$ cat src/rtl/video_timing_pkg.sv
// Shared constants for the raster timing generator: default 640x480@60 mode
// and the helper that sums porch/sync/active spans into a line or frame total.
package video_timing_pkg;

  localparam int   H_ACTIVE_640 = 640;
  localparam int   H_FP_640     = 16;
  localparam int   H_SYNC_640   = 96;
  localparam int   H_BP_640     = 48;
  localparam int   V_ACTIVE_640 = 480;
  localparam int   V_FP_640     = 10;
  localparam int   V_SYNC_640   = 2;
  localparam int   V_BP_640     = 33;
  localparam logic HS_POL_640   = 1'b0;
  localparam logic VS_POL_640   = 1'b0;
  localparam int   CW_640       = 12;

  function automatic int total(input int act, input int fp, input int sync, input int bp);
    return act + fp + sync + bp;
  endfunction

endpackage

$ cat src/rtl/mod_counter.sv
// Modulo-N up counter with synchronous clear and advance enable; wrap flags the
// terminal count so a cascaded counter can advance on the same edge.
module mod_counter #(
  parameter int CW      = 12,
  parameter int MODULUS = 800
) (
  input  logic          clk,
  input  logic          clr,
  input  logic          en,
  output logic [CW-1:0] count,
  output logic          wrap
);

  localparam logic [CW-1:0] LAST = CW'(MODULUS - 1);

  assign wrap = (count == LAST);

  // NOTE: state registers use non-blocking assignment so every flop samples
  // pre-edge values; blocking here would create order-dependent races.
  always_ff @(posedge clk) begin
    if (clr) begin
      count <= '0;
    end else if (en) begin
      count <= wrap ? '0 : count + 1'b1;
    end
  end

endmodule

$ cat src/rtl/video_timing_gen.sv
// Raster timing generator: cascaded h/v counters, region decode and a single
// aligned output register stage. Held clear while the clock stage is unlocked.
module video_timing_gen
  import video_timing_pkg::*;
#(
  parameter int   H_ACTIVE = H_ACTIVE_640,
  parameter int   H_FP     = H_FP_640,
  parameter int   H_SYNC   = H_SYNC_640,
  parameter int   H_BP     = H_BP_640,
  parameter int   V_ACTIVE = V_ACTIVE_640,
  parameter int   V_FP     = V_FP_640,
  parameter int   V_SYNC   = V_SYNC_640,
  parameter int   V_BP     = V_BP_640,
  parameter logic HS_POL   = HS_POL_640,
  parameter logic VS_POL   = VS_POL_640,
  parameter int   CW       = CW_640
) (
  input  logic          clkin,
  input  logic          reset,
  input  logic          locked,
  input  logic          pix_en,
  output logic          hsync,
  output logic          vsync,
  output logic          active,
  output logic [CW-1:0] x,
  output logic [CW-1:0] y,
  output logic          line_start,
  output logic          frame_start
);

  localparam int H_TOTAL = total(H_ACTIVE, H_FP, H_SYNC, H_BP);
  localparam int V_TOTAL = total(V_ACTIVE, V_FP, V_SYNC, V_BP);

  if (H_ACTIVE == 0 || H_FP == 0 || H_SYNC == 0 || H_BP == 0 ||
      V_ACTIVE == 0 || V_FP == 0 || V_SYNC == 0 || V_BP == 0 ||
      CW <= 0 || CW > 30 || H_TOTAL >= (1 << CW) || V_TOTAL >= (1 << CW)) begin : g_bad_params
    $error("video_timing_gen: zero timing parameter or total does not fit in CW bits");
  end

  localparam logic [CW-1:0] H_ACT_C = CW'(H_ACTIVE);
  localparam logic [CW-1:0] HS_BEG  = CW'(H_ACTIVE + H_FP);
  localparam logic [CW-1:0] HS_END  = CW'(H_ACTIVE + H_FP + H_SYNC);
  localparam logic [CW-1:0] V_ACT_C = CW'(V_ACTIVE);
  localparam logic [CW-1:0] VS_BEG  = CW'(V_ACTIVE + V_FP);
  localparam logic [CW-1:0] VS_END  = CW'(V_ACTIVE + V_FP + V_SYNC);

  logic          clr;
  logic [CW-1:0] hcount, vcount;
  logic          h_wrap, v_wrap_unused;
  logic          vis, hs_on, vs_on;

  // Loss of lock is treated exactly like reset so a relock always starts a fresh frame.
  assign clr = reset | ~locked;

  mod_counter #(.CW(CW), .MODULUS(H_TOTAL)) u_hcount (
    .clk   (clkin),
    .clr   (clr),
    .en    (pix_en),
    .count (hcount),
    .wrap  (h_wrap)
  );

  mod_counter #(.CW(CW), .MODULUS(V_TOTAL)) u_vcount (
    .clk   (clkin),
    .clr   (clr),
    .en    (pix_en & h_wrap),
    .count (vcount),
    .wrap  (v_wrap_unused)
  );

  assign vis   = (hcount < H_ACT_C) && (vcount < V_ACT_C);
  assign hs_on = (hcount >= HS_BEG) && (hcount < HS_END);
  assign vs_on = (vcount >= VS_BEG) && (vcount < VS_END);

  // Outputs register the decode of the pre-advance counter value, so they trail
  // the counters by one enabled edge and stay mutually aligned.
  always_ff @(posedge clkin) begin
    if (clr) begin
      hsync       <= ~HS_POL;
      vsync       <= ~VS_POL;
      active      <= 1'b0;
      x           <= '0;
      y           <= '0;
      line_start  <= 1'b0;
      frame_start <= 1'b0;
    end else if (pix_en) begin
      hsync       <= hs_on ? HS_POL : ~HS_POL;
      vsync       <= vs_on ? VS_POL : ~VS_POL;
      active      <= vis;
      x           <= vis ? hcount : '0;
      y           <= vis ? vcount : '0;
      line_start  <= (hcount == '0);
      frame_start <= (hcount == '0) && (vcount == '0);
    end
  end

endmodule

$ cat config.mk
export PLATFORM = asap7
export DESIGN_NAME = video_timing_gen
export DESIGN_NICKNAME = d
export VERILOG_FILES = /design/src/rtl/video_timing_pkg.sv /design/src/rtl/mod_counter.sv /design/src/rtl/video_timing_gen.sv
export SDC_FILE = /design/constraint.sdc
export NUM_CORES = 1
export LEC_CHECK = 0
export BUFFER_PORTS_ARGS = -buffer_cell BUFx3_ASAP7_75t_R
export CORE_AREA = 1 1 9.1 9.3
export CORNER = TC
export CTS_CLUSTER_SIZE = 12
export DETAILED_ROUTE_END_ITERATION = 10
export DIE_AREA = 0 0 10.1 10.3
export PLACE_DENSITY = 0.73
export SYNTH_ARGS = -nofsm -noshare
export SYNTH_HDL_FRONTEND = slang
export SYNTH_SLANG_ARGS = --single-unit
$ cat constraint.sdc
# times in ps, capacitances in fF
create_clock -name clkin -period 270 [get_ports clkin]
set_input_delay 40.5 -clock clkin [delete_from_list [all_inputs] [get_ports clkin]]
set_output_delay 40.5 -clock clkin [all_outputs]
set_load 10 [all_outputs]
Word-level counts from Yosys, hierarchy flattened
Index checks and enable logic that the tools add are counted.
{ "word_totals": {"reg_bits": 53, "latchBits": 0, "ram_bits": 0, "mem_bits_ro": 0, "input_bits": 4, "out_inout_bits": 29, "elab_cells": 34, "memories": 0} }
{ "op_classes": {"n_addsub": 2, "mul": 0, "n_div": 0, "magnitude_cmp": 6, "n_eq_ne": 2, "n_shift": 0, "n_mux": 6, "bitwise": 3, "reduce_logical": 6} }
{ "ops": {"columns": ["cell", "count"], "rows": [
  ["12-bit two-way mux", 4],
  ["12-bit by 1-bit adder with 12-bit output, second input constant", 2],
  ["12-bit by 10-bit equality test with 1-bit output, second input constant", 2],
  ["12-bit zero test", 2],
  ["12-bit by 10-bit less-than comparator with 1-bit output, second input constant", 2],
  ["12-bit by 9-bit less-than comparator with 1-bit output, second input constant", 2],
  ["12-bit by 10-bit greater-or-equal comparator with 1-bit output, second input constant", 1],
  ["12-bit by 9-bit greater-or-equal comparator with 1-bit output, second input constant", 1],
  ["1-bit logical AND", 4],
  ["1-bit two-way mux", 2],
  ["1-bit bitwise AND", 1],
  ["1-bit NOT", 1],
  ["1-bit bitwise OR", 1]
]} }

Longest topological paths before layout
Gate-level depths: netlist of run 1.
{ "logic_depth": {"depth_word": 3, "mapped_depth": 8, "mapped_depth_nobuf": 5} }

Modules after synthesis
Synthesis of run 1 repeated with hierarchy kept, for this count alone.
{ "unflattened": {"cells_unflattened": 277, "hier_area_um2": 34.001} }
{ "modules_own_cells": {"columns": ["mod", "n_inst", "cells_each", "area_per_inst_um2", "seq_area_each_um2"], "rows": [
  ["video_timing_gen", 1, 133, 15.936, 6.998],
  ["mod_counter (u_vcount)", 1, 70, 9.083, 3.499],
  ["mod_counter (u_hcount)", 1, 74, 8.981, 3.499]
]} }

Least setup slack after synthesis of run 1
Ideal clock, no wire load.
{ "synth_timing": {"path_type": "register -> register", "startpoint": "reg u_hcount.count[8]", "endpoint": "reg x[4]", "setup_ps": 20.0, "t_arrival_ps": 249.7, "required_time_ps": 250.0, "slack_ps": 0.3, "stages_incl_launch_ff": 9, "n_path_buf": 3, "synth_period_minus_slack_ps": 269.7, "cell_sequence": "DFFHQNx1 -> BUFx6f -> NOR2x2 -> OR3x1 -> OR3x1 -> OR3x1 -> BUFx6f -> BUFx12f -> OAI22x1"} }
{ "synth_between": {"elab_chain_len": 3} }
{ "synth_rtl": {"columns": ["element", "line", "source"], "rows": [
  ["start: declaration", "mod_counter.sv:10", "output logic [CW-1:0] count,"],
  ["start signal: assignment", "mod_counter.sv:24", "count <= wrap ? '0 : count + 1'b1;"],
  ["12-bit by 10-bit less-than comparator with 1-bit output", "video_timing_gen.sv:71", "assign vis = (hcount < H_ACT_C) && (vcount < V_ACT_C);"],
  ["1-bit logical AND", "video_timing_gen.sv:71", null],
  ["12-bit two-way mux", "video_timing_gen.sv:90", "x <= vis ? hcount : '0;"],
  ["end signal: assignment", "video_timing_gen.sv:90", null],
  ["end: declaration", "video_timing_gen.sv:25", "output logic [CW-1:0] x,"]
]} }
No other way between the ends.
A chain may end at the register's enable or synchronous reset.

Worst setup path after layout of run 1
{ "layout_timing": {"startpoint": "reg u_hcount.count[0]", "endpoint": "reg u_vcount.count[6]"} }
{ "layout_between": {"elab_chain_len": 2} }
{ "layout_rtl": {"columns": ["element", "line", "source"], "rows": [
  ["12-bit by 10-bit equality test with 1-bit output", "mod_counter.sv:16", "assign wrap = (count == LAST);"],
  ["1-bit bitwise AND", "video_timing_gen.sv:66", ".en (pix_en & h_wrap),"],
  ["end signal: assignment", "mod_counter.sv:24", null],
  ["end: declaration", "mod_counter.sv:10", null]
]} }
No other way between the ends.

==> impl_metrics.prom, run 1 <==
# TYPE chip_impl_metric gauge
chip_impl_metric{name="clockBufferDepth",unit=""} 2
chip_impl_metric{name="io_buffers",unit=""} 27
chip_impl_metric{name="routed_via_density",unit=""} 6.14
chip_impl_metric{name="wl_m4",unit="µm"} 51
chip_impl_metric{name="insertion_delay",unit="ps"} 58
chip_impl_metric{name="yosys_register_bits",unit=""} 48
chip_impl_metric{name="die-area",unit="µm²"} 104
chip_impl_metric{name="drt.antenna.violating_nets",unit=""} 0
chip_impl_metric{name="mean_routed_wirelength_per_cell",unit="µm"} 1.62
chip_impl_metric{name="multiInputGateArea",unit="µm²"} 14.8
chip_impl_info{name="synth_top_flop_cell",value="DFFHQNx1_ASAP7_75t_R"} 1
chip_impl_metric{name="worst_ep_required_time",unit="ps"} 315
chip_impl_metric{name="coreArea",unit="µm²"} 65.2
chip_impl_metric{name="async_set_reset_flop_share_out_of_synthesis",unit="%"} 0
chip_impl_metric{name="placementRows",unit=""} 30
chip_impl_metric{name="maxcap_viol_count",unit=""} 0
chip_impl_metric{name="grt_overflow_total",unit=""} 0
chip_impl_metric{name="achievable-frequency",unit="GHz"} 3.76
chip_impl_info{name="min_path_type",value="in2reg"} 1
chip_impl_metric{name="final-max-slew-violation-count",unit=""} 0
chip_impl_metric{name="num-nets-final",unit=""} 300
chip_impl_metric{name="clock-sinks",unit=""} 48
chip_impl_info{name="ctsRootBufferMaster",value="BUFx2_ASAP7_75t_R"} 1
chip_impl_info{name="cts_tree",value="built"} 1
chip_impl_metric{name="num-fill-cells",unit=""} 348
chip_impl_metric{name="drc_errors",unit=""} 0
chip_impl_metric{name="drt_wl_total",unit="µm"} 577
chip_impl_metric{name="gp_routability_congestion",unit=""} 0.522
chip_impl_metric{name="worst_slew_margin_rel",unit="%"} 73.6
chip_impl_info{name="worstSetupPathType",value="reg2reg"} 1
chip_impl_metric{name="syn-instance-count",unit=""} 247
chip_impl_metric{name="ctsHtreeMaxLevel",unit=""} 2
chip_impl_metric{name="leakagePower",unit="µW"} 0.0393
chip_impl_metric{name="first_pass_grt_wire_length",unit="µm"} 935
chip_impl_metric{name="synth-seq-area-share",unit="%"} 42.9
chip_impl_metric{name="final.setup_skew",unit="ps"} 6.42
chip_impl_metric{name="yosysWarnings",unit=""} 1
chip_impl_metric{name="worst_ep_arrival_time",unit="ps"} 311
chip_impl_metric{name="route.m3.wl",unit="µm"} 281
chip_impl_metric{name="dp_hpwl",unit="µm"} 430
chip_impl_metric{name="num_vias",unit=""} 2192
chip_impl_metric{name="hold_viol",unit=""} 0
chip_impl_metric{name="io-pin-count",unit=""} 33
chip_impl_metric{name="detail_route.wirelength.m2",unit="µm"} 230
chip_impl_metric{name="groute.usage.overall",unit="%"} 6.93
chip_impl_metric{name="fraction_of_layout_cells_with_a_size_suffix_above_1",unit="%"} 33.3
chip_impl_metric{name="vdd.ir_drop.worst",unit="mV"} 2.73
chip_impl_metric{name="flow.area_growth_from_synthesis",unit="%"} 18.7
chip_impl_metric{name="grt_pass1_vias",unit=""} 2102
chip_impl_metric{name="floorplan_die_height",unit="µm"} 10.3
chip_impl_metric{name="cts_buffers",unit=""} 5
chip_impl_metric{name="clkSlewWorstSetupHoldPaths",unit="ps"} 44
chip_impl_metric{name="synthesis.area_per_instance",unit="µm²"} 0.132
chip_impl_metric{name="start_util",unit="%"} 50.1
chip_impl_info{name="crit_path_start_kind",value="register"} 1
chip_impl_metric{name="critical_path_peak_fanout",unit=""} 6
chip_impl_metric{name="worst-slew-pin-transition",unit="ps"} 84.4
chip_impl_metric{name="yosys.cell_types.count",unit=""} 29
chip_impl_info{name="grt_setup_unrepaired",value="no"} 1
chip_impl_metric{name="period_needed",unit="ps"} 266
chip_impl_metric{name="final.hold.worst_slack",unit="ps"} 8.63
chip_impl_metric{name="antenna_diode_count",unit=""} 0
chip_impl_metric{name="cts_hold_buffers",unit=""} 0
chip_impl_metric{name="dieWidth",unit="µm"} 10.1
chip_impl_info{name="top_layer_used",value="M5"} 1
chip_impl_metric{name="sequential_cell_area",unit="µm²"} 14.0
chip_impl_info{name="worstSetupEndpointType",value="register"} 1
chip_impl_metric{name="maximum_number_of_pins_on_one_net_before_global_route_repair",unit=""} 21
chip_impl_metric{name="drt-initial-drc-count",unit=""} 59
chip_impl_metric{name="post-route-period-util",unit="%"} 98.4
chip_impl_metric{name="timing.final.setup_violations",unit=""} 0
chip_impl_info{name="run_status",value="complete, no violations"} 1
chip_impl_metric{name="power.density_cell_area",unit="nW/µm²"} 9490
chip_impl_metric{name="tns_setup",unit="ps"} 0
chip_impl_metric{name="detail_route.first_pass.iterations",unit=""} 2
chip_impl_metric{name="netlist_area",unit="µm²"} 32.7
## path summary, 6_finish.rpt
path                       end  slack (ps)  cells past startpoint         startpoint
max          u_vcount.count[6]           4                      6  u_hcount.count[0]
min          u_vcount.count[5]           9                      3             locked
min reg2reg               y[7]          50                      1               y[7]
max reg2reg  u_vcount.count[6]           4                      6  u_hcount.count[0]
## critical path, stage by stage, from the launching register on
cell	delay, ps
DFFHQNx1_ASAP7_75t_R	72
INVx1_ASAP7_75t_R	22
AND4x1_ASAP7_75t_R	53
BUFx3_ASAP7_75t_R	31
AND3x1_ASAP7_75t_R	31
XNOR2x2_ASAP7_75t_R	26
AND2x2_ASAP7_75t_R	19
## sequential cells by signal (all words and copies together), names as in the netlist
name            cells
u_vcount.count     12
u_hcount.count     12
hsync               1
y                   9
active              1
frame_start         1
x                  10
line_start          1
vsync               1
## metrics by stage
step                      utilization [%]  std cells  power (µW)  cell area (µm²)  worst slack [ps]
final                                59.5        357         368             38.8              4.24
after CTS                            59.1        354         368             38.5              1.51
after floorplan                         -        251         242             32.8             0.252
after global routing                 59.5        357         375             38.8             0.779
after global placement               57.5        346         244             37.5              11.6
after detailed placement             57.5        346         244             37.5              8.02
## cell families after synthesis
group / Yosys count / synth area share, %
DFF: 48 / 42.9
and+or+nand+nor: 92 / 26.7
xor gates and xnor gates: 9 / 4.42
other: 1 / 0.134
buffers and inverters: 62 / 11.7
AOI/OAI and AO/OA: 35 / 14.2
## cells in the final DEF, fill, tap and decap left out, types with 3 or more instances in the layout
| master | instances |
|---|---|
| OR4x1_ASAP7_75t_R | 3 |
| XNOR2x2_ASAP7_75t_R | 6 |
| AND5x1_ASAP7_75t_R | 3 |
| OR5x1_ASAP7_75t_R | 4 |
| XOR2x2_ASAP7_75t_R | 3 |
| AND3x1_ASAP7_75t_R | 19 |
| BUFx3_ASAP7_75t_R | 57 |
| NOR2x1_ASAP7_75t_R | 8 |
| AO21x1_ASAP7_75t_R | 6 |
| INVx1_ASAP7_75t_R | 41 |
| AND2x2_ASAP7_75t_R | 12 |
| OA21x2_ASAP7_75t_R | 3 |
| OR3x1_ASAP7_75t_R | 6 |
| DFFHQNx1_ASAP7_75t_R | 48 |
| AND4x1_ASAP7_75t_R | 15 |
| NAND2x1_ASAP7_75t_R | 15 |
| OR2x2_ASAP7_75t_R | 3 |
| OAI22x1_ASAP7_75t_R | 20 |
| BUFx2_ASAP7_75t_R | 6 |
| TIELOx1_ASAP7_75t_R | 5 |
## Yosys cell counts (4+ instances only)
library cell | number | share of area [%]
DFFHQNx1_ASAP7_75t_R | 48 | 43
INVx1_ASAP7_75t_R | 41 | 5.5
AND3x1_ASAP7_75t_R | 20 | 5.4
OAI22x1_ASAP7_75t_R | 20 | 8.9
AND4x1_ASAP7_75t_R | 15 | 4.7
NAND2x1_ASAP7_75t_R | 15 | 4.0
BUFx2_ASAP7_75t_R | 14 | 3.1
AND2x2_ASAP7_75t_R | 12 | 3.2
NOR2x1_ASAP7_75t_R | 8 | 2.1
AO21x1_ASAP7_75t_R | 6 | 1.6
OR3x1_ASAP7_75t_R | 6 | 1.6
XNOR2x2_ASAP7_75t_R | 6 | 2.9
BUFx6f_ASAP7_75t_R | 4 | 1.8
OR5x1_ASAP7_75t_R | 4 | 1.4
## area by class of cell
type	count	share of cell area (%)
tie cells	5	0.564
repair buffers	58	13.2
clock buffers	8	2.56
multi-input cells	136	38.2
inverters	42	4.85
flip-flops and latches	48	36.1
well taps	60	4.51
## power by group
part | switching [µW] | internal, µW | leakage, µW
logic | 17.4 | 6.46 | 0.0275
clock network | 67.9 | 65.9 | 0.00126
registers | 0.904 | 209 | 0.0105
## repair_timing
action / CTS / global route
setup endpoints to repair: 0 / 8
gates resized for setup: 0 / 1
setup buffers: 0 / 3
## metal layers
layer  vias up  GRT usage [%]
M3         119           13.6
M1         918              -
M6           0              0
M7           -              0
M2        1138           15.8
M5           0           1.99
M4          17           2.35
Note: power is estimated with default switching activity, not from simulation.
==> run 2: changes to the inputs <==
--- a/config.mk
+++ b/config.mk
@@ -12,6 +12,7 @@
 export DETAILED_ROUTE_END_ITERATION = 10
 export DIE_AREA = 0 0 10.1 10.3
 export PLACE_DENSITY = 0.73
+export RECOVER_POWER = 100
 export SYNTH_ARGS = -nofsm -noshare
 export SYNTH_HDL_FRONTEND = slang
 export SYNTH_SLANG_ARGS = --single-unit
==> run 2 against run 1 <==
Compared with the run above: combinational power shrank 2%; sequential power is essentially flat; sequential share of layout area grew 0.40 points; first-iteration DRC count shrank 19%.
==> impl_metrics.prom, run 2 (synthesis results as in run 1) <==
# TYPE chip_impl_metric gauge
chip_impl_metric{name="worst_slew_margin_rel",unit="%"} 73.6
chip_impl_metric{name="timing.final.setup_violations",unit=""} 0
chip_impl_metric{name="route.m3.wl",unit="µm"} 281
chip_impl_metric{name="seq_power_share",unit="%"} 57.2
chip_impl_metric{name="dp_hpwl",unit="µm"} 430
chip_impl_metric{name="worst_ep_arrival_time",unit="ps"} 310
chip_impl_info{name="mostFrequentLayoutCells",value="DFFHQNx1_ASAP7_75t_R, INVx1_ASAP7_75t_R, BUFx2_ASAP7_75t_R, BUFx3_ASAP7_75t_R, OAI22x1_ASAP7_75t_R"} 1
chip_impl_metric{name="placementRows",unit=""} 30
chip_impl_metric{name="clock-sinks",unit=""} 48
chip_impl_metric{name="switching_share",unit="%"} 23.5
chip_impl_metric{name="ctsHtreeMaxLevel",unit=""} 2
chip_impl_metric{name="num_vias",unit=""} 2243
chip_impl_metric{name="maximum_number_of_pins_on_one_net_before_global_route_repair",unit=""} 21
chip_impl_metric{name="flow.area_growth_from_synthesis",unit="%"} 17.4
chip_impl_info{name="ctsRootBufferMaster",value="BUFx2_ASAP7_75t_R"} 1
chip_impl_metric{name="critical-path-max-stage-delay",unit="ps"} 75
chip_impl_metric{name="io_buffers",unit=""} 27
chip_impl_metric{name="dieWidth",unit="µm"} 10.1
chip_impl_info{name="run_status",value="complete, no violations"} 1
chip_impl_metric{name="critical_path_peak_fanout",unit=""} 6
chip_impl_info{name="layout.cells.most_common",value="DFFHQNx1_ASAP7_75t_R"} 1
chip_impl_metric{name="power_frac_comb",unit="%"} 6.4
chip_impl_metric{name="switchingPower",unit="µW"} 86.3
chip_impl_metric{name="cell_internal_pwr",unit="µW"} 281
chip_impl_metric{name="period_needed",unit="ps"} 265
chip_impl_metric{name="start_util",unit="%"} 50.1
chip_impl_metric{name="fraction_of_layout_cells_with_a_size_suffix_above_1",unit="%"} 33.3
chip_impl_metric{name="cts_buffers",unit=""} 5
chip_impl_metric{name="p_clk_share",unit="%"} 36.4
chip_impl_metric{name="worst_ep_required_time",unit="ps"} 315
chip_impl_metric{name="clockBufferDepth",unit=""} 2
chip_impl_info{name="cts_tree",value="built"} 1
chip_impl_metric{name="final-max-slew-violation-count",unit=""} 0
chip_impl_metric{name="grt_overflow_total",unit=""} 0
chip_impl_info{name="worstSetupEndpointType",value="register"} 1
chip_impl_metric{name="detail_route.first_pass.iterations",unit=""} 3
chip_impl_metric{name="drc_errors",unit=""} 0
chip_impl_metric{name="cp.buffers_inverters",unit=""} 1
chip_impl_metric{name="clkSlewWorstSetupHoldPaths",unit="ps"} 45
chip_impl_info{name="worstSetupPathType",value="reg2reg"} 1
chip_impl_metric{name="tns_setup",unit="ps"} 0
chip_impl_metric{name="worst-slew-pin-transition",unit="ps"} 84.4
chip_impl_info{name="crit_path_start_kind",value="register"} 1
chip_impl_metric{name="detailedPlace.worstSlack",unit="ps"} 8.02
chip_impl_metric{name="wl_m4",unit="µm"} 52
chip_impl_metric{name="final.setup_skew",unit="ps"} 6.51
chip_impl_metric{name="setup_slack",unit="ps"} 5.02
chip_impl_metric{name="first_pass_grt_wire_length",unit="µm"} 935
chip_impl_metric{name="drt-initial-drc-count",unit=""} 48
chip_impl_info{name="crit_chain",value="NOR2x1 -> AND4x1 -> BUFx3 -> AND3x1 -> XNOR2x2 -> AND2x2"} 1
chip_impl_info{name="biggestRegsByFlops",value="u_hcount.count (12), u_vcount.count (12), x (10)"} 1
chip_impl_metric{name="die-area",unit="µm²"} 104
chip_impl_metric{name="hold_viol",unit=""} 0
chip_impl_metric{name="drt_wl_total",unit="µm"} 579
chip_impl_info{name="worst_path_max_delay_cell",value="DFFHQNx1_ASAP7_75t_R"} 1
chip_impl_metric{name="achievable-frequency",unit="GHz"} 3.77
chip_impl_metric{name="io-pin-count",unit=""} 33
chip_impl_metric{name="groute.usage.overall",unit="%"} 6.93
chip_impl_metric{name="maxcap_viol_count",unit=""} 0
chip_impl_metric{name="power.density_cell_area",unit="nW/µm²"} 9580
chip_impl_metric{name="drt.antenna.violating_nets",unit=""} 0
chip_impl_metric{name="antenna_diode_count",unit=""} 0
chip_impl_info{name="crit_family",value="simple AND/OR/NAND/NOR gates"} 1
chip_impl_metric{name="detail_route.wirelength.m2",unit="µm"} 231
chip_impl_info{name="top_layer_used",value="M5"} 1
chip_impl_info{name="min_path_type",value="in2reg"} 1
chip_impl_metric{name="routed_via_density",unit=""} 6.28
chip_impl_metric{name="vdd.ir_drop.worst",unit="mV"} 2.73
chip_impl_metric{name="coreArea",unit="µm²"} 65.2
chip_impl_metric{name="floorplan_die_height",unit="µm"} 10.3
chip_impl_metric{name="gp_routability_congestion",unit=""} 0.522
chip_impl_metric{name="num-nets-final",unit=""} 300
chip_impl_metric{name="post-route-period-util",unit="%"} 98.1
chip_impl_metric{name="insertion_delay",unit="ps"} 58
chip_impl_metric{name="mean_routed_wirelength_per_cell",unit="µm"} 1.62
chip_impl_metric{name="grt_pass1_vias",unit=""} 2102
chip_impl_metric{name="leakagePower",unit="µW"} 0.0374
chip_impl_info{name="grt_setup_unrepaired",value="no"} 1
[run 2: cell types whose count changed in the layout (fill, tap and decap cells not counted)]
| cell | change |
|---|---|
| BUFx2_ASAP7_75t_R | +29 |
| BUFx3_ASAP7_75t_R | -29 |
[run 2: per-stage QoR]
step	total power [µW]	cell area (µm²)	std cells	utilization, %	hold slack, ps
6_report	367	38.3	357	58.8	8.64
5_1_grt	374	38.3	357	58.8	6.36
4_1_cts	368	38.5	354	59.1	7.90
3_5_place_dp	244	37.5	346	57.5	52.1
3_3_place_gp	244	37.5	346	57.5	51.8
2_1_floorplan	242	32.8	251	-	50.5
[run 2: path summary, 6_finish.rpt]
check	start	end	slack [ps]	depth (start not counted)
worst min-delay path	locked	u_vcount.count[5]	9	3
worst max-delay path	u_hcount.count[3]	u_vcount.count[6]	5	6
worst min register to register	y[7]	y[7]	50	1
worst max register to register	u_hcount.count[3]	u_vcount.count[6]	5	6
[run 2: layout make-up]
type                            instances  area (µm²)
Clock buffer                            8       0.991
Fill cell                             359        26.8
Inverter                               42        1.88
Multi-Input combinational cell        136        14.8
Sequential cell                        48        14.0
Tap cell                               60        1.75
Tie cell                                5       0.219
Timing Repair Buffer                   58        4.71
[run 2: routing by layer]
metal | GRT usage (%) | vias up
M1 | - | 918
M2 | 15.8 | 1177
M3 | 13.6 | 131
M4 | 2.35 | 17
M5 | 1.99 | 0
M6 | 0 | 0
M7 | 0 | -
[run 2: repair_timing]
item | 4_1_cts | 5_1_grt
setup buffers | 0 | 3
gates resized for setup | 0 | 1
endpoints found under the setup margin | 0 | 8
hold buffers | 0 | 0
[run 2: power by group through the flow]
stage,Sequential [µW],Combinational [µW],Clock [µW]
2_1_floorplan,220,21.6,0
3_3_place_gp,220,23.7,0
3_5_place_dp,220,23.8,0
4_1_cts,210,23.9,134
5_1_grt,210,24.2,140
6_report,210,23.4,134
[run 2: worst register-to-register path: cells and delay by family (launching register included)]
| family | cells | stage delay (ps) |
|---|---|---|
| simple gates | 4 | 119 |
| flops | 1 | 75 |
| buf+inv | 1 | 32 |
| xor+xnor | 1 | 26 |
==> run 3: changes to the inputs <==
--- a/config.mk
+++ b/config.mk
@@ -6,12 +6,12 @@
 export NUM_CORES = 1
 export LEC_CHECK = 0
 export BUFFER_PORTS_ARGS = -buffer_cell BUFx3_ASAP7_75t_R
-export CORE_AREA = 1 1 9.1 9.3
+export CORE_AREA = 1 1 8.7 8.9
 export CORNER = TC
 export CTS_CLUSTER_SIZE = 12
 export DETAILED_ROUTE_END_ITERATION = 10
-export DIE_AREA = 0 0 10.1 10.3
-export PLACE_DENSITY = 0.73
+export DIE_AREA = 0 0 9.7 9.9
+export PLACE_DENSITY = 0.77
 export RECOVER_POWER = 100
 export SYNTH_ARGS = -nofsm -noshare
 export SYNTH_HDL_FRONTEND = slang
==> constraint.sdc (replaced) <==
# times in ps, capacitances in fF
create_clock -name clkin -period 260 [get_ports clkin]
set_input_delay 39 -clock clkin [delete_from_list [all_inputs] [get_ports clkin]]
set_output_delay 39 -clock clkin [all_outputs]
set_load 10 [all_outputs]
==> run 3 against run 2 <==
Compared with the run above: the run now ends with negative setup slack unresolved; cell count increased by 3.1%; sequential share of layout area shrank 1.3 points; critical path depth is the same; first-iteration DRC count rose by 71%; register-to-register slack got worse by 7 ps; combinational power grew 12%; utilization increased by 9.7 points; hold slack lost 3.2 ps; flip-flop and latch count did not move; critical path type unchanged; highest routed layer unchanged.
==> impl_metrics.prom, run 3 (synthesis results as in run 1) <==
# TYPE chip_impl_metric gauge
chip_impl_metric{name="grt_overflow_total",unit=""} 0
chip_impl_metric{name="detail_route.wirelength.m2",unit="µm"} 242
chip_impl_metric{name="floorplan_die_height",unit="µm"} 9.90
chip_impl_metric{name="groute.layer.m2.usage",unit="%"} 18.3
chip_impl_metric{name="achievable-frequency",unit="GHz"} 3.82
chip_impl_metric{name="maximum_number_of_pins_on_one_net_before_global_route_repair",unit=""} 19
chip_impl_info{name="worstSetupPathType",value="reg2reg"} 1
chip_impl_metric{name="post-route-period-util",unit="%"} 101
chip_impl_metric{name="coreArea",unit="µm²"} 58.0
chip_impl_metric{name="worst_ep_arrival_time",unit="ps"} 305
chip_impl_info{name="biggestRegsByFlops",value="u_hcount.count (12), u_vcount.count (12), x (10)"} 1
chip_impl_metric{name="drc_errors",unit=""} 0
chip_impl_metric{name="flow.area_growth_from_synthesis",unit="%"} 21.7
chip_impl_metric{name="fraction_of_layout_cells_with_a_size_suffix_above_1",unit="%"} 37.2
chip_impl_info{name="ctsRootBufferMaster",value="BUFx2_ASAP7_75t_R"} 1
chip_impl_metric{name="maxcap_viol_count",unit=""} 0
chip_impl_metric{name="drt.antenna.violating_nets",unit=""} 0
chip_impl_metric{name="num_vias",unit=""} 2288
chip_impl_metric{name="detail_route.first_pass.iterations",unit=""} 3
chip_impl_metric{name="worst_reg2reg_path_length_in_cells",unit=""} 6
chip_impl_info{name="run_status",value="complete, but fails checks"} 1
chip_impl_metric{name="start_util",unit="%"} 56.3
chip_impl_info{name="worstSetupEndpointType",value="register"} 1
chip_impl_metric{name="leakagePower",unit="µW"} 0.0404
chip_impl_metric{name="io_buffers",unit=""} 27
chip_impl_metric{name="clockBufferDepth",unit=""} 2
chip_impl_metric{name="power.total",unit="µW"} 384
chip_impl_metric{name="dp_hpwl",unit="µm"} 420
chip_impl_metric{name="io-pin-count",unit=""} 33
chip_impl_metric{name="setup_slack",unit="ps"} -1.60
chip_impl_metric{name="worst_slew_margin_rel",unit="%"} 73.7
chip_impl_info{name="worst_r2r_startpoint",value="u_hcount.count[9]"} 1
chip_impl_info{name="mostFrequentLayoutCells",value="DFFHQNx1_ASAP7_75t_R, BUFx3_ASAP7_75t_R, INVx1_ASAP7_75t_R, BUFx2_ASAP7_75t_R, OAI22x1_ASAP7_75t_R"} 1
chip_impl_metric{name="final.setup_skew",unit="ps"} 7.12
chip_impl_metric{name="first_pass_grt_wire_length",unit="µm"} 945
chip_impl_metric{name="cts_buffers",unit=""} 5
chip_impl_info{name="layout.cells.most_common",value="DFFHQNx1_ASAP7_75t_R"} 1
chip_impl_metric{name="worst_ep_required_time",unit="ps"} 304
chip_impl_metric{name="gp_routability_congestion",unit=""} 0.496
chip_impl_metric{name="drt-initial-drc-count",unit=""} 82
chip_impl_metric{name="period_needed",unit="ps"} 262
chip_impl_metric{name="setup.reg_to_reg.worst_slack",unit="ps"} -2
chip_impl_info{name="worst_path_max_delay_cell",value="DFFHQNx1_ASAP7_75t_R"} 1
chip_impl_metric{name="timing.final.setup_violations",unit=""} 12
chip_impl_metric{name="global_route.usage.m4",unit="%"} 2.03
chip_impl_info{name="crit_chain",value="NOR2x2 -> OR3x1 -> OR3x1 -> OR3x1 -> BUFx6f -> OAI22x1"} 1
chip_impl_metric{name="groute.usage.overall",unit="%"} 7.48
chip_impl_metric{name="cts_hold_buffers",unit=""} 0
chip_impl_metric{name="antenna_diode_count",unit=""} 0
chip_impl_info{name="worst_setup_path_endpoint",value="x[7]"} 1
chip_impl_metric{name="mean_routed_wirelength_per_cell",unit="µm"} 1.54
chip_impl_metric{name="route.m3.wl",unit="µm"} 263
chip_impl_info{name="critPathMostFrequentCell",value="OR3x1_ASAP7_75t_R"} 1
chip_impl_metric{name="worst-slew-pin-transition",unit="ps"} 84.1
chip_impl_metric{name="die-area",unit="µm²"} 96.0
chip_impl_metric{name="hold_viol",unit=""} 0
chip_impl_info{name="crit-reg2reg-capture",value="x[7]"} 1
chip_impl_metric{name="num-nets-final",unit=""} 315
chip_impl_metric{name="num-fill-cells",unit=""} 315
chip_impl_metric{name="critical-path-max-stage-delay",unit="ps"} 70
chip_impl_metric{name="grt_pass1_vias",unit=""} 2052
chip_impl_info{name="crit_path_start_kind",value="register"} 1
chip_impl_info{name="min_path_type",value="in2reg"} 1
chip_impl_metric{name="dieWidth",unit="µm"} 9.70
chip_impl_metric{name="final-max-slew-violation-count",unit=""} 0
chip_impl_info{name="critPathLaunch",value="u_hcount.count[9]"} 1
chip_impl_metric{name="placementRows",unit=""} 28
chip_impl_metric{name="ctsHtreeMaxLevel",unit=""} 2
chip_impl_info{name="grt_setup_unrepaired",value="yes"} 1
chip_impl_info{name="hold_path_startpoint",value="locked"} 1
chip_impl_metric{name="clock-sinks",unit=""} 48
chip_impl_metric{name="power.density_cell_area",unit="nW/µm²"} 9650
chip_impl_metric{name="postPlaceCellArea",unit="µm²"} 38.3
chip_impl_metric{name="grt.m3_usage",unit="%"} 14.1
chip_impl_metric{name="drt_wl_total",unit="µm"} 565
chip_impl_info{name="globalRoute.busiestLayer",value="M2"} 1
chip_impl_metric{name="vdd.ir_drop.worst",unit="mV"} 4.78
chip_impl_metric{name="clkSlewWorstSetupHoldPaths",unit="ps"} 49
chip_impl_info{name="failed_checks",value="negative setup slack"} 1
chip_impl_metric{name="routed_via_density",unit=""} 6.22
chip_impl_metric{name="design_area",unit="µm²"} 39.8
chip_impl_metric{name="critical_path_peak_fanout",unit=""} 18
chip_impl_metric{name="insertion_delay",unit="ps"} 59
chip_impl_info{name="cts_tree",value="built"} 1
chip_impl_metric{name="wl_m4",unit="µm"} 48
==> run 3: worst min-delay path by stage <==
stage / to / slack (ps) / depth (start not counted)
6_report: u_vcount.count[5] / 5 / 3
5_1_grt: u_vcount.count[5] / 4 / 3
4_1_cts: u_vcount.count[5] / 6 / 3
3_5_place_dp: x[1] / 52 / 1
3_3_place_gp: x[6] / 52 / 1
2_1_floorplan: x[9] / 51 / 1
==> run 3: power by group <==
group / switching, µW / internal, µW
Combinational: 18.1 / 8.04
Clock: 76.9 / 62.3
Sequential: 0.970 / 217
==> run 3: metal layers <==
layer	up-vias	share of wire, %
M1	948	-
M2	1197	43
M3	124	47
M4	19	8.5
M5	0	1.8
M6	0	0
M7	-	0
==> run 3: per-stage QoR <==
step | hold WS, ps | std cells | utilization, % | TNS (ps) | setup WS [ps]
final | 5.47 | 368 | 68.6 | -11.0 | -1.60
after global routing | 4.39 | 368 | 68.6 | -35.3 | -5.55
after CTS | 5.74 | 366 | 68.9 | 0 | 2.04
after detailed placement | 52.0 | 352 | 66.0 | -2.48 | -2.48
after global placement | 51.7 | 352 | 66.0 | 0 | 0.263
after floorplan | 50.6 | 251 | - | -47.4 | -5.05
==> run 3: cell type report <==
cell class	instances	area, µm²	area share, %
Tap cell	56	1.63	4.11
Clock buffer	6	0.802	2.02
Timing Repair Buffer	73	6.01	15.1
Sequential cell	48	14.0	35.2
Clock inverter	2	0.190	0.477
Multi-Input combinational cell	136	15.0	37.8
Tie cell	5	0.219	0.550
Inverter	42	1.88	4.73
==> run 3: repair_timing <==
action,CTS,global route
setup endpoints to repair,20,21
setup buffers,6,2
resized for setup,2,1
pin swaps,0,4
==> run 3: worst max-delay path, delay by kind of cell, from the launching register on <==
kind | cells | cell delay [ps]
and+or+nand+nor | 4 | 118
DFF | 1 | 70
buffers and inverters | 1 | 27
AOI/OAI and AO/OA | 1 | 20
